$ cat src/rtl/imem_load_arbiter_if.sv
// Bundle between the program loader, the CPU fetch path and InstructionMemory.
// The arbiter takes the slave side; whoever drives loader/fetch/reload takes the master side.
interface imem_load_arbiter_if;
  logic        ldValid;
  logic [7:0]  ldData;
  logic        ldLast;
  logic        ldReady;
  logic        reload;
  logic [31:0] fetchAddr;
  logic [31:0] memAddr;
  logic [7:0]  memWrData;
  logic        memWe;
  logic        memRw;
  logic        cpuHold;
  logic [7:0]  loadCount;
  logic        loadDone;
  logic        loadErr;

  modport master (
    output ldValid, ldData, ldLast, reload, fetchAddr,
    input  ldReady, memAddr, memWrData, memWe, memRw, cpuHold, loadCount, loadDone, loadErr
  );

  modport slave (
    input  ldValid, ldData, ldLast, reload, fetchAddr,
    output ldReady, memAddr, memWrData, memWe, memRw, cpuHold, loadCount, loadDone, loadErr
  );
endinterface

$ cat src/rtl/imem_load_arbiter.sv
// Shares the InstructionMemory port: byte-serial program load with zero padding to a word
// boundary after reset or a reload, then a read passthrough of the CPU fetch address.
module imem_load_arbiter #(
  parameter logic [31:0] BASE_ADDR = 32'd0,
  parameter int          MAX_BYTES = 128
) (
  input  logic                 clk_i,
  input  logic                 rst_i,
  imem_load_arbiter_if.slave   bus
);

  typedef enum logic [1:0] {IDLE, LOAD, ALIGN, RUN} state_e;

  localparam logic [7:0] MaxCount = 8'(MAX_BYTES);

  state_e      state_q, state_d;
  logic [7:0]  loadCount_q, loadCount_d;
  logic        loadErr_q, loadErr_d;
  logic        memWe_q, memWe_d;
  logic [31:0] wrAddr_q, wrAddr_d;
  logic [7:0]  wrData_q, wrData_d;

  logic        countFull;
  logic        countAligned;
  logic [31:0] nextWrAddr;

  assign countFull    = (loadCount_q >= MaxCount);
  assign countAligned = (loadCount_q[1:0] == 2'b00);
  assign nextWrAddr   = BASE_ADDR + {24'd0, loadCount_q};

  always_ff @(posedge clk_i) begin
    if (rst_i) begin
      state_q     <= IDLE;
      loadCount_q <= 8'd0;
      loadErr_q   <= 1'b0;
      memWe_q     <= 1'b0;
      wrAddr_q    <= BASE_ADDR;
      wrData_q    <= 8'd0;
    end else begin
      state_q     <= state_d;
      loadCount_q <= loadCount_d;
      loadErr_q   <= loadErr_d;
      memWe_q     <= memWe_d;
      wrAddr_q    <= wrAddr_d;
      wrData_q    <= wrData_d;
    end
  end

  // Every memory write is registered, so it appears the cycle after the byte or pad is decided.
  always_comb begin
    state_d     = state_q;
    loadCount_d = loadCount_q;
    loadErr_d   = loadErr_q;
    memWe_d     = 1'b0;
    wrAddr_d    = wrAddr_q;
    wrData_d    = wrData_q;
    unique case (state_q)
      IDLE: state_d = LOAD;
      LOAD: begin
        if (bus.ldValid) begin
          if (!countFull) begin
            memWe_d     = 1'b1;
            wrAddr_d    = nextWrAddr;
            wrData_d    = bus.ldData;
            loadCount_d = loadCount_q + 8'd1;
          end else begin
            loadErr_d = 1'b1;
          end
          if (bus.ldLast) state_d = ALIGN;
        end
      end
      ALIGN: begin
        if (!countAligned && !countFull) begin
          memWe_d     = 1'b1;
          wrAddr_d    = nextWrAddr;
          wrData_d    = 8'h00;
          loadCount_d = loadCount_q + 8'd1;
        end else begin
          state_d = RUN;
        end
      end
      RUN: begin
        // The write address returns to the base so the next load starts from a clean view.
        if (bus.reload) begin
          state_d     = LOAD;
          loadCount_d = 8'd0;
          loadErr_d   = 1'b0;
          wrAddr_d    = BASE_ADDR;
        end
      end
      default: state_d = IDLE;
    endcase
  end

  assign bus.ldReady   = (state_q == LOAD);
  assign bus.cpuHold   = (state_q != RUN);
  assign bus.loadDone  = (state_q == RUN);
  assign bus.memRw     = (state_q == RUN);
  assign bus.memWe     = memWe_q;
  assign bus.memAddr   = (state_q == RUN) ? bus.fetchAddr : wrAddr_q;
  assign bus.memWrData = wrData_q;
  assign bus.loadCount = loadCount_q;
  assign bus.loadErr   = loadErr_q;

endmodule

$ cat src/flat_wrapper.sv
// flat-port wrapper written by rule: the top's interface ports become plain ports
module imem_load_arbiter_flat 
#(
  parameter logic [31:0] BASE_ADDR = 32'd0,
  parameter int          MAX_BYTES = 128
)
  (clk_i, rst_i, bus_ldValid, bus_ldData, bus_ldLast, bus_reload, bus_fetchAddr, bus_ldReady, bus_memAddr, bus_memWrData, bus_memWe, bus_memRw, bus_cpuHold, bus_loadCount, bus_loadDone, bus_loadErr);
  imem_load_arbiter_if bus_i ();
  input  logic clk_i;
  input  logic rst_i;
  input wire logic [$bits(bus_i.ldValid)-1:0] bus_ldValid;
  input wire logic [$bits(bus_i.ldData)-1:0] bus_ldData;
  input wire logic [$bits(bus_i.ldLast)-1:0] bus_ldLast;
  input wire logic [$bits(bus_i.reload)-1:0] bus_reload;
  input wire logic [$bits(bus_i.fetchAddr)-1:0] bus_fetchAddr;
  output wire logic [$bits(bus_i.ldReady)-1:0] bus_ldReady;
  output wire logic [$bits(bus_i.memAddr)-1:0] bus_memAddr;
  output wire logic [$bits(bus_i.memWrData)-1:0] bus_memWrData;
  output wire logic [$bits(bus_i.memWe)-1:0] bus_memWe;
  output wire logic [$bits(bus_i.memRw)-1:0] bus_memRw;
  output wire logic [$bits(bus_i.cpuHold)-1:0] bus_cpuHold;
  output wire logic [$bits(bus_i.loadCount)-1:0] bus_loadCount;
  output wire logic [$bits(bus_i.loadDone)-1:0] bus_loadDone;
  output wire logic [$bits(bus_i.loadErr)-1:0] bus_loadErr;
  assign bus_i.ldValid = bus_ldValid;
  assign bus_i.ldData = bus_ldData;
  assign bus_i.ldLast = bus_ldLast;
  assign bus_i.reload = bus_reload;
  assign bus_i.fetchAddr = bus_fetchAddr;
  assign bus_ldReady = bus_i.ldReady;
  assign bus_memAddr = bus_i.memAddr;
  assign bus_memWrData = bus_i.memWrData;
  assign bus_memWe = bus_i.memWe;
  assign bus_memRw = bus_i.memRw;
  assign bus_cpuHold = bus_i.cpuHold;
  assign bus_loadCount = bus_i.loadCount;
  assign bus_loadDone = bus_i.loadDone;
  assign bus_loadErr = bus_i.loadErr;
  imem_load_arbiter #(.BASE_ADDR(BASE_ADDR), .MAX_BYTES(MAX_BYTES)) u_core (.clk_i(clk_i), .rst_i(rst_i), .bus(bus_i));
endmodule
$ cat config.mk
export PLATFORM = ihp-sg13g2
export DESIGN_NAME = imem_load_arbiter_flat
export DESIGN_NICKNAME = d
export VERILOG_FILES = /design/src/rtl/imem_load_arbiter_if.sv /design/src/rtl/imem_load_arbiter.sv /design/src/flat_wrapper.sv
export SDC_FILE = /design/constraint.sdc
export NUM_CORES = 1
export LEC_CHECK = 0
export BUFFER_PORTS_ARGS = -buffer_cell sg13g2_buf_2
export CAP_MARGIN = 20
export CORE_MARGIN = 35
export CORE_UTILIZATION = 30
export DETAILED_ROUTE_END_ITERATION = 8
export PLACE_DENSITY = 0.63
export SETUP_SLACK_MARGIN = 0.02
export SLEW_MARGIN = 25
export SYNTH_ARGS = -nofsm -noshare
export SYNTH_HDL_FRONTEND = slang
export SYNTH_SLANG_ARGS = --single-unit
export TNS_END_PERCENT = 100
$ cat constraint.sdc
create_clock -name clk_i -period 1.2 [get_ports clk_i]
set_input_delay 0.06 -clock clk_i [delete_from_list [all_inputs] [get_ports clk_i]]
set_output_delay 0.06 -clock clk_i [all_outputs]
set_load 0.02 [all_outputs]
* Word-level counts from Yosys, hierarchy flattened
Cells that the tools add are included.
Word-level totals: bits in latches 0, logic and storage cells 59, bits of input ports 45, ROM bits 0, bits in writable memories 0, memories 0, register bits after elaboration 52
Operators by class: reductions and logical operators 12, magnitude comparators 1, shift-type cells 0, muxes and demuxes 28, divide/modulo/power cells 0, add/subtract/negate cells 1, multipliers 0, equal/unequal tests 11, bitwise gates (word level) 0
Operators with widths (number):
- $mux 32 | 5
- $pmux 32 s3 | 1
- $mux 8 | 7
- $pmux 8 s3 | 1
- $pmux 8 s2 | 1
- $ne 2x2->1 const B | 6
- $reduce_and 4->1 | 3
- $add 8x1->8 const B | 1
- $ge 8x8->1 const B | 1
- $mux 2 | 4
- $pmux 2 s4 | 1
- $mux 1 | 6
- $reduce_and 5->1 | 1
- $eq 2x2->1 const B | 2
- $logic_not 2->1 | 2
- $ne 2x1->1 const B | 2
- $pmux 1 s2 | 2
- $reduce_bool 2->1 | 2
- $reduce_bool 3->1 | 1
- $eq 2x1->1 const B | 1
- $logic_not 1->1 | 2
- $logic_and 1x1->1 | 1

* Logic depth before layout (Yosys ltp)
Gate-level depths: netlist of the first run.
depth after elaboration 5, mapped depth 7

* Worst setup path after synthesis of the first run
No wires, ideal clock.
kind reg-to-reg, from register u_core.loadCount_q[0] (netlist: u_core.bus.loadCount[0]), to register u_core.wrAddr_q[5], stages on the path, launching flop included 7, data required time 1074 ps, data arrival time 923 ps, library setup time 126 ps, slack 151 ps, path through dfrbpq_1 -> buf_8 -> nor2_2 -> o21ai_1 -> buf_8 -> nand4_1 -> a21oi_1
On the way: word-level cells in the longest chain between the ends 5
RTL lines:
- start, declared | RTL line imem_load_arbiter.sv:17 | logic [7:0] loadCount_q, loadCount_d;
- start signal, assigned | RTL line imem_load_arbiter.sv:41 | loadCount_q <= loadCount_d;
- $ge 8x8->1 / $logic_not 2->1 (equally long branches) | RTL line imem_load_arbiter.sv:27, imem_load_arbiter.sv:28
- $logic_not 1->1 (on tied branches)
- $logic_and 1x1->1 | RTL line imem_load_arbiter.sv:73 | if (!countAligned && !countFull) begin
- $ne 2x1->1 (no source line)
- $reduce_and 5->1 (no source line) (*)
- end signal, assigned | RTL line imem_load_arbiter.sv:44 | wrAddr_q <= wrAddr_d;
- end, declared | RTL line imem_load_arbiter.sv:20 | logic [31:0] wrAddr_q, wrAddr_d;
Every way passes the cells marked *; elsewhere a longest branch is shown, timed or not. A chain may end at the register's enable or synchronous reset.

* Worst setup path after layout of the first run
from register u_core.state_q[0], to output port bus_memAddr[13]
On the way: word-level cells in the longest chain between the ends 2
RTL lines:
- start, declared | RTL line imem_load_arbiter.sv:16 | state_e state_q, state_d;
- start signal, assigned | RTL line imem_load_arbiter.sv:40 | state_q <= state_d;
- $eq 2x2->1 | RTL line imem_load_arbiter.sv:100 | assign bus.memAddr = (state_q == RUN) ? bus.fetchAddr : wrAddr_q;
- $mux 32 | RTL line imem_load_arbiter.sv:100
- end, declared | RTL line flat_wrapper.sv:17 | output wire logic [$bits(bus_i.memAddr)-1:0] bus_memAddr;
No other way between the ends.

==> flow_metrics.py, run 1 <==
metrics = {
    "floorplan": {
        "die_w_um": 170.0,
        "fp.dieH_um": 170.0,
        "num_rows": 25,
        "io_pins": 99,
        "start_util_pct": 31.79,
        "die-area_sq_um": 28890,
        "taps": 0,
        "core_sq_um": 9435,
    },
    "critical_path": {
        "startpoint": "u_core.state_q[0]",
        "cp_num_buf_inv": 4,
        "arrival_ns": 1.05,
        "endpoint": "bus_memAddr[13]",
        "worstPathCellList": "and2_1 > buf_4 > buf_4 > buf_4 > and2_1 > buf_2",
        "required_ns": 1.14,
        "reg2reg_slack_ns": 0.14,
        "cp_top_family": "buffers and inverters",
        "path_depth": 6,
        "start_kind": "flop",
        "critical-path-max-stage-delay_ns": 0.22,
        "crit_path_end_kind": "output pin",
        "critPathKind": "reg2out",
        "rr_endpoint": "u_core.wrAddr_q[6]",
        "cp_slowest_cell": "dfrbpq_2",
        "worstRegToRegCells": 6,
        "critical_path_peak_fanout": 8,
        "path_common_cell": "buf_4",
        "r2r-start": "u_core.state_q[0]",
    },
    "grt": {
        "grt_pass1_wl_um": 12300,
        "top_usage_layer": "Metal2",
        "track_usage_pct": 3.974,
        "overflow": 0,
        "grtUsagemetal4_pct": 0,
        "grt_pass1_vias": 1680,
        "grt_max_degree": 9,
        "antenna_found_initial": 0,
        "use_metal3_pct": 7.534,
        "grt.metal2_usage_pct": 8.418,
    },
    "place": {
        "hpwl_um": 8081,
        "gp_congestion": 0.6183,
        "placed_area_sq_um": 4066,
        "port-buffer-count": 98,
    },
    "route": {
        "vias": 1691,
        "drcViolationCount": 0,
        "drt_wl_total_um": 9265,
        "dr.pass1.iters": 4,
        "first_iter_violations": 62,
        "viasPerCell": 5.033,
        "routedWlPerCell_um": 27.57,
        "ant_nets": 0,
    },
    "flow_run": {
        "cap_viol_max_count": 0,
    },
    "clocking": {
        "tritoncts": "built",
        "cts_made_buffers": 5,
        "clk_pin_slew_ns": 0.05,
        "htreeDepth": 2,
        "ctsHoldBuffers": 0,
        "clock_path_buffers": 2,
        "cts_root_buffer": "buf_4",
        "cts_sinks": 28,
        "worstSkewPairLatency_ns": 0.19,
    },
    "synth": {
        "yosys_warnings": 1,
        "yosys.cell_types.count": 28,
        "syn_inst": 194,
        "syn_avg_cell_area_sq_um": 15.46,
        "synth.cell_area_sq_um": 2999,
        "synth_flop_cell": "dfrbpq_1",
        "synth-seq-cells": 28,
        "seq_area_frac_synth_pct": 45.74,
    },
    "sta": {
        "hold_violations": 0,
        "rsz0062_at_grt": "yes",
        "finClkSkew_ns": 0.005836,
        "fin_hold_ws_ns": 0.02214,
        "fmax_mhz": 902.2,
        "slew_violations": 0,
        "final-setup-viol-count": 0,
        "tns_ns": 0,
        "fanout_violations": 0,
        "post-route-min-period_ns": 1.108,
        "fin_crit_sh_pct": 92.36,
        "worstMarginPinSlew_ns": 0.2271,
        "slew_headroom_pct": 90.94,
    },
    "finish": {
        "final_cell_mix": "buf_2 (102), and2_1 (28), tiehi (28)",
        "final_nets": 383,
        "drive_gt1_share_pct": 34.52,
        "final_common_cell": "buf_2",
        "stdcell_area_sq_um": 4208,
        "final.fill_count": 612,
        "areaGrowthSynthToFinish_pct": 40.29,
        "diodes": 0,
    },
    "status": {
        "status": "completed",
    },
    "pwr": {
        "cellPowerDensity_nw_per_um2": 442.0,
        "leakage_nw": 342.9,
        "ir_worst_vdd_mv": 2.963,
    },
    "hold_path": {
        "hold_path_class": "in2reg",
    },
}
## cell type report
class	count	area (sq um)	share of cell area [%]
clock buffer	5	72.58	1.725
tie	28	203.2	4.830
sequential	28	1375	32.69
timing repair buffer	126	1145	27.21
multi-input combinational	134	1330	31.61
inverter	15	81.65	1.940
## cell usage after synthesis (4+ instances only)
library cell,instances,share of area (%)
a21oi_1,15,4.5
a22oi_1,5,1.8
and2_1,28,8.5
buf_1,8,1.9
buf_8,5,3.9
dfrbpq_1,28,46
inv_1,15,2.7
mux2_1,8,4.8
nand2_1,14,3.4
nand2b_1,4,1.2
nand3_1,14,4.2
nand4_1,10,3.6
nor2b_1,4,1.2
o21ai_1,15,4.5
## metal layers
metal / routed length, um / part of all wire [%]
Metal5: 0 / 0
Metal2: 4134 / 45
Metal3: 4950 / 53
Metal4: 181 / 2.0
## metrics by stage
| stage | utilization, % | total power, mW | std cells | worst slack, ns |
|---|---|---|---|---|
| floorplan | - | 1.430 | 221 | 0.1507 |
| global placement | 43.10 | 1.523 | 327 | 0.1033 |
| detailed placement | 43.10 | 1.526 | 327 | 0.07952 |
| CTS | 44.02 | 1.873 | 332 | 0.03450 |
| global route | 44.60 | 1.930 | 336 | 0.003741 |
| finish | 44.60 | 1.860 | 336 | 0.09164 |
## worst min-delay path by stage
stage,start,end,slack [ns],depth (start not counted)
floorplan,bus_ldData[0],u_core.bus.memWrData[0],0.16,2
global placement,rst_i,u_core.state_q[1],0.22,2
detailed placement,bus_ldData[2],u_core.bus.memWrData[2],0.23,3
CTS,bus_ldData[2],u_core.bus.memWrData[2],0.01,3
global route,bus_ldData[1],u_core.bus.memWrData[1],0.009,3
finish,bus_ldData[2],u_core.bus.memWrData[2],0.02,3
## power breakdown
group / internal (mW) / total, mW / switching, mW
Clock: 0.154 / 0.343 / 0.189
Sequential: 1.29 / 1.30 / 0.00964
Combinational: 0.0998 / 0.220 / 0.120
Total: 1.54 / 1.86 / 0.318
## tightest hold or removal path: cells and delay by family
family / cells / cell delay, ns
AOI/OAI and AO/OA: 1 / 0.04
buffers and inverters: 1 / 0.06
and+or+nand+nor: 1 / 0.03
## kinds of logic (layout without fill, tap and decap cells)
family                 count (synthesis)  in the layout  share of synthesized area (%)
buffers and inverters                 31            146                          9.680
multiplexers                           8              8                          4.840
other                                  1             28                         0.2420
AND/OR/NAND/NOR                       87             87                          26.80
AO/OA/AOI/OAI                         39             39                          12.70
flip-flops                            28             28                          45.74
## flip-flops by register name, indices dropped and copies added, names as in the netlist
name,count
u_core.state_q,2
u_core.wrAddr_q,8
u_core.bus.memWrData,8
u_core.bus.loadCount,8
u_core.bus.memWe,1
u_core.bus.loadErr,1
## what timing repair did
item,4_1_cts,5_1_grt
endpoints found under the hold margin,0,0
resized for setup,8,6
pin swaps,0,1
setup buffers,0,4
setup endpoints to repair,34,26
No activity file was read; power rests on OpenSTA's default activity.
==> inputs of run 2 (changes only) <==
--- a/config.mk
+++ b/config.mk
@@ -8,9 +8,9 @@
 export BUFFER_PORTS_ARGS = -buffer_cell sg13g2_buf_2
 export CAP_MARGIN = 20
 export CORE_MARGIN = 35
-export CORE_UTILIZATION = 30
+export CORE_UTILIZATION = 47
 export DETAILED_ROUTE_END_ITERATION = 8
-export PLACE_DENSITY = 0.63
+export PLACE_DENSITY = 0.89
 export SETUP_SLACK_MARGIN = 0.02
 export SLEW_MARGIN = 25
 export SYNTH_ARGS = -nofsm -noshare
==> run 2 against run 1 <==
  * Global-route usage is 1.3 points higher
  * Utilization is 25 points higher
  * Register-to-register slack worse by 0.05 ns
  * Flip-flop and latch count stayed put
  * Worst hold slack better by 0.0029 ns
  * Via count is 4.7% higher
  * Maximum frequency is 1.7% lower
  * Largest power group unchanged
  * Highest routed layer unchanged
==> flow_metrics.py, run 2 (synthesis gave the netlist of run 1 again) <==
metrics = {
    "status": {
        "status": "completed",
    },
    "clocking": {
        "clk_pin_slew_ns": 0.05,
        "worstSkewPairLatency_ns": 0.19,
        "tritoncts": "built",
        "htreeDepth": 2,
        "clock_path_buffers": 2,
        "cts_made_buffers": 5,
        "ctsHoldBuffers": 0,
        "cts_root_buffer": "buf_4",
        "cts_sinks": 28,
    },
    "finish": {
        "final_cell_mix": "buf_2 (103), tiehi (28), and2_1 (27)",
        "final.fill_count": 303,
        "final_nets": 379,
        "drive_gt1_share_pct": 35.24,
        "areaGrowthSynthToFinish_pct": 39.20,
        "diodes": 0,
        "fin_cells": 332,
        "final_common_cell": "buf_2",
    },
    "critical_path": {
        "crit_path_end_kind": "output pin",
        "arrival_ns": 1.07,
        "start_kind": "flop",
        "critical_path_peak_fanout": 8,
        "required_ns": 1.14,
        "reg2reg_slack_ns": 0.09,
        "critPathKind": "reg2out",
    },
    "grt": {
        "overflow": 0,
        "grt_max_degree": 9,
        "track_usage_pct": 5.279,
        "antenna_found_initial": 0,
        "grt_pass1_vias": 1668,
        "grt_pass1_wl_um": 12680,
    },
    "pwr": {
        "ir_worst_vdd_mv": 3.922,
        "seqPwrFrac_pct": 69.8,
        "switching_share_pct": 17.22,
        "p_int_mw": 1.539,
        "leakage_nw": 140.3,
        "clockPowerShare_pct": 18.4,
        "cellPowerDensity_nw_per_um2": 445.4,
        "p_comb_share_pct": 11.8,
        "switchingPower_mw": 0.3202,
    },
    "sta": {
        "rsz0062_at_grt": "no",
        "slew_headroom_pct": 90.67,
        "worstMarginPinSlew_ns": 0.2339,
        "fanout_violations": 0,
        "finClkSkew_ns": 0.005463,
        "tns_ns": 0,
        "post-route-min-period_ns": 1.128,
        "slew_violations": 0,
        "fin_crit_sh_pct": 94.00,
        "final-setup-viol-count": 0,
        "fmax_mhz": 886.5,
        "hold_violations": 0,
    },
    "place": {
        "dp.cells": 324,
        "gp_congestion": 0.6387,
        "port-buffer-count": 98,
        "hpwl_um": 8108,
    },
    "route": {
        "wl_metal3_um": 4390,
        "ant_nets": 0,
        "drcViolationCount": 0,
        "dr.pass1.iters": 4,
        "viasPerCell": 5.334,
        "drt_wl_total_um": 9487,
        "first_iter_violations": 82,
        "top_layer": "Metal4",
        "vias": 1771,
        "wl_metal2_um": 4929,
        "routedWlPerCell_um": 28.58,
        "dr_wl_metal4_um": 168,
    },
    "floorplan": {
        "num_rows": 20,
        "start_util_pct": 49.79,
        "core_sq_um": 6024,
        "taps": 0,
        "die_w_um": 149.9,
        "die-area_sq_um": 22460,
        "fp.dieH_um": 149.9,
        "io_pins": 99,
    },
    "hold_path": {
        "hold_path_class": "in2reg",
    },
    "flow_run": {
        "cap_viol_max_count": 0,
    },
}
run 2: power by group through the flow:
| stage | Clock [mW] | Sequential, mW | Combinational (mW) |
|---|---|---|---|
| floorplan | 0 | 1.32 | 0.108 |
| global placement | 0 | 1.31 | 0.206 |
| detailed placement | 0 | 1.31 | 0.211 |
| CTS | 0.354 | 1.30 | 0.214 |
| global route | 0.381 | 1.30 | 0.237 |
| finish | 0.343 | 1.30 | 0.219 |
run 2: metal layers:
metal / track usage, % / vias to the layer above
Metal5: 0 / -
Metal2: 13.10 / 797
Metal3: 8.489 / 37
Metal1: - / 937
Metal4: 0 / 0
run 2: final timing paths:
path / startpoint / cells past startpoint / endpoint
hold / removal: bus_ldData[5] / 3 / u_core.bus.memWrData[5]
setup / recovery: u_core.state_q[0] / 5 / bus_memAddr[1]
setup reg to reg: u_core.state_q[1] / 7 / u_core.bus.loadCount[0]
hold reg to reg: u_core.bus.loadErr / 2 / u_core.bus.loadErr
run 2: timing repair:
| action | CTS | global route |
|---|---|---|
| setup endpoints to repair | 12 | 9 |
| gates resized for setup | 6 | 3 |
| pin swaps | 0 | 0 |
| setup buffers | 0 | 3 |
run 2: critical path: stages (launching register included):
cell and delay (ns):
dfrbpq_2 0.22, and2_2 0.14, buf_4 0.13, buf_4 0.12, mux2_1 0.16, buf_2 0.11
run 2: final cells by class:
cell class | count | area (sq um) | share of cell area [%]
multi-input cells | 134 | 1332 | 31.90
clock buffers | 5 | 72.58 | 1.738
flip-flops and latches | 28 | 1375 | 32.94
tie cells | 28 | 203.2 | 4.867
inverters | 15 | 81.65 | 1.956
repair buffers | 122 | 1110 | 26.60
run 2: stage by stage:
| stage | power (mW) | worst slack, ns | hold slack, ns | utilization, % | cell area, sq um |
|---|---|---|---|---|---|
| 6_report | 1.860 | 0.07201 | 0.02500 | 69.31 | 4175 |
| 5_1_grt | 1.916 | 0.01681 | 0.02046 | 69.31 | 4175 |
| 4_1_cts | 1.865 | 0.03600 | 0.02006 | 68.61 | 4133 |
| 3_5_place_dp | 1.526 | 0.1182 | 0.2254 | 67.11 | 4042 |
| 3_3_place_gp | 1.519 | 0.1610 | 0.2202 | 67.11 | 4042 |
| 2_1_floorplan | 1.430 | 0.1507 | 0.1556 | - | 3195 |
==> inputs of run 3 (changes only) <==
--- a/config.mk
+++ b/config.mk
@@ -7,6 +7,7 @@
 export LEC_CHECK = 0
 export BUFFER_PORTS_ARGS = -buffer_cell sg13g2_buf_2
 export CAP_MARGIN = 20
+export CORE_ASPECT_RATIO = 0.75
 export CORE_MARGIN = 35
 export CORE_UTILIZATION = 47
 export DETAILED_ROUTE_END_ITERATION = 8
==> run 3 against run 2 <==
  * Combinational power rose by 3%
  * Sequential power barely moved
  * Critical path depth rose by 1
  * Worst setup slack improved by 0.019 ns
  * Sequential share of layout area fell by 0.41 points
  * Routed wire length rose by 3.8%
  * Maximum frequency rose by 1.7%
  * First-iteration DRC count rose by 11%
  * Clock power barely moved
  * Register-to-register slack barely moved
  * Critical path type is now reg2reg
  * Largest power group unchanged
==> flow_metrics.py, run 3 (synthesis gave the netlist of run 1 again) <==
metrics = {
    "critical_path": {
        "start_kind": "flop",
        "critPathKind": "reg2reg",
        "worstPathCellList": "and2_2 > a22oi_1 > buf_2 > buf_1 > nand3_1 > a21oi_1",
        "arrival_ns": 1.18,
        "cp_slowest_cell": "dfrbpq_2",
        "critical_path_peak_fanout": 7,
        "critical-path-max-stage-delay_ns": 0.21,
        "reg2reg_slack_ns": 0.09,
        "required_ns": 1.27,
        "crit_path_end_kind": "flop",
    },
    "floorplan": {
        "start_util_pct": 50.64,
        "die_w_um": 162.2,
        "io_pins": 99,
        "taps": 0,
        "die-area_sq_um": 22580,
        "fp.dieH_um": 139.2,
        "core_sq_um": 5922,
        "num_rows": 17,
    },
    "clocking": {
        "cts_made_buffers": 5,
        "clk_pin_slew_ns": 0.05,
        "ctsHoldBuffers": 0,
        "worstSkewPairLatency_ns": 0.20,
        "htreeDepth": 2,
        "tritoncts": "built",
        "cts_root_buffer": "buf_4",
        "cts_sinks": 28,
        "clock_path_buffers": 2,
    },
    "route": {
        "viasPerCell": 5.501,
        "dr.pass1.iters": 4,
        "dr_wl_metal4_um": 399,
        "routedWlPerCell_um": 29.21,
        "drcViolationCount": 0,
        "vias": 1854,
        "first_iter_violations": 91,
        "drt_wl_total_um": 9845,
        "ant_nets": 0,
        "wl_metal3_um": 3247,
        "wl_metal2_um": 6154,
    },
    "grt": {
        "grt_max_degree": 9,
        "antenna_found_initial": 0,
        "overflow": 0,
        "grt_pass1_wl_um": 13600,
        "track_usage_pct": 5.547,
        "grt_pass1_vias": 1714,
    },
    "pwr": {
        "p_comb_share_pct": 12.1,
        "p_int_mw": 1.544,
        "leakage_nw": 132.0,
        "seqPwrFrac_pct": 69.6,
        "ir_worst_vdd_mv": 3.407,
        "switching_share_pct": 17.21,
        "cellPowerDensity_nw_per_um2": 441.1,
        "clockPowerShare_pct": 18.3,
        "switchingPower_mw": 0.3210,
    },
    "sta": {
        "worstMarginPinSlew_ns": 0.2083,
        "fmax_mhz": 901.4,
        "slew_headroom_pct": 91.69,
        "slew_violations": 0,
        "tns_ns": 0,
        "fanout_violations": 0,
        "final-setup-viol-count": 0,
        "post-route-min-period_ns": 1.109,
        "hold_violations": 0,
        "finClkSkew_ns": 0.007727,
        "fin_crit_sh_pct": 92.45,
        "rsz0062_at_grt": "no",
    },
    "place": {
        "hpwl_um": 8415,
        "port-buffer-count": 98,
        "placed_area_sq_um": 4046,
        "gp_congestion": 0.4860,
    },
    "finish": {
        "final_nets": 384,
        "diodes": 0,
        "stdcell_area_sq_um": 4228,
        "areaGrowthSynthToFinish_pct": 40.96,
        "drive_gt1_share_pct": 35.01,
        "final_cell_mix": "buf_2 (103), tiehi (28), and2_1 (27)",
        "final_common_cell": "buf_2",
        "final.fill_count": 289,
    },
    "hold_path": {
        "hold_path_class": "in2reg",
    },
    "status": {
        "status": "completed",
    },
    "flow_run": {
        "cap_viol_max_count": 0,
    },
}
==> run 3: cell types whose count changed in the layout (fill, tap and decap cells not counted) <==
cell	change
buf_1	+4
buf_8	+1
==> run 3: cell type report <==
type	count	area [sq um]	area share, %
timing repair buffer	127	1163	27.51
inverter	15	81.65	1.931
multi-input combinational	134	1332	31.50
sequential	28	1375	32.53
clock buffer	5	72.58	1.717
tie	28	203.2	4.807
==> run 3: critical path, delay by kind of cell, from the launching register on <==
family / cells / cell delay, ns
flops: 1 / 0.21
compound gates: 2 / 0.27
buf+inv: 2 / 0.28
simple gates: 2 / 0.22
==> run 3: final timing paths <==
path | start | to | cells after the start
setup / recovery | u_core.state_q[1] | u_core.wrAddr_q[0] | 6
hold / removal | bus_ldData[4] | u_core.bus.memWrData[4] | 3
setup reg to reg | u_core.state_q[1] | u_core.wrAddr_q[0] | 6
hold reg to reg | u_core.bus.loadErr | u_core.bus.loadErr | 2
==> run 3: what timing repair did <==
| action | in CTS | in global routing |
|---|---|---|
| setup buffers | 0 | 6 |
| setup endpoints to repair | 23 | 20 |
| pin swaps | 0 | 2 |
| gates resized for setup | 10 | 7 |
| gates cloned | 0 | 0 |
==> run 3: per-stage QoR <==
stage | power, mW | utilization, % | instances | setup slack [ns] | hold slack (ns)
3_5_place_dp | 1.526 | 68.32 | 326 | 0.05071 | 0.2249
3_3_place_gp | 1.519 | 68.32 | 326 | 0.1103 | 0.2198
2_1_floorplan | 1.430 | - | 221 | 0.1507 | 0.1556
4_1_cts | 1.862 | 69.91 | 331 | 0.02168 | 0.01621
6_report | 1.865 | 71.38 | 337 | 0.09058 | 0.02421
5_1_grt | 1.924 | 71.38 | 337 | 0.03083 | 0.02044
==> run 3: power groups by stage <==
| stage | clock [mW] | sequential, mW | combinational [mW] |
|---|---|---|---|
| 2_1_floorplan | 0 | 1.32 | 0.108 |
| 3_3_place_gp | 0 | 1.31 | 0.206 |
| 3_5_place_dp | 0 | 1.31 | 0.212 |
| 4_1_cts | 0.350 | 1.30 | 0.215 |
| 5_1_grt | 0.382 | 1.30 | 0.245 |
| 6_report | 0.341 | 1.30 | 0.226 |
==> run 3: per-layer routing <==
layer	global-route usage (%)	part of all wire, %	up-vias
Metal5	0	0.45	-
Metal2	16.40	63	828
Metal1	-	-	942
Metal4	0	4.1	5
Metal3	6.803	33	79
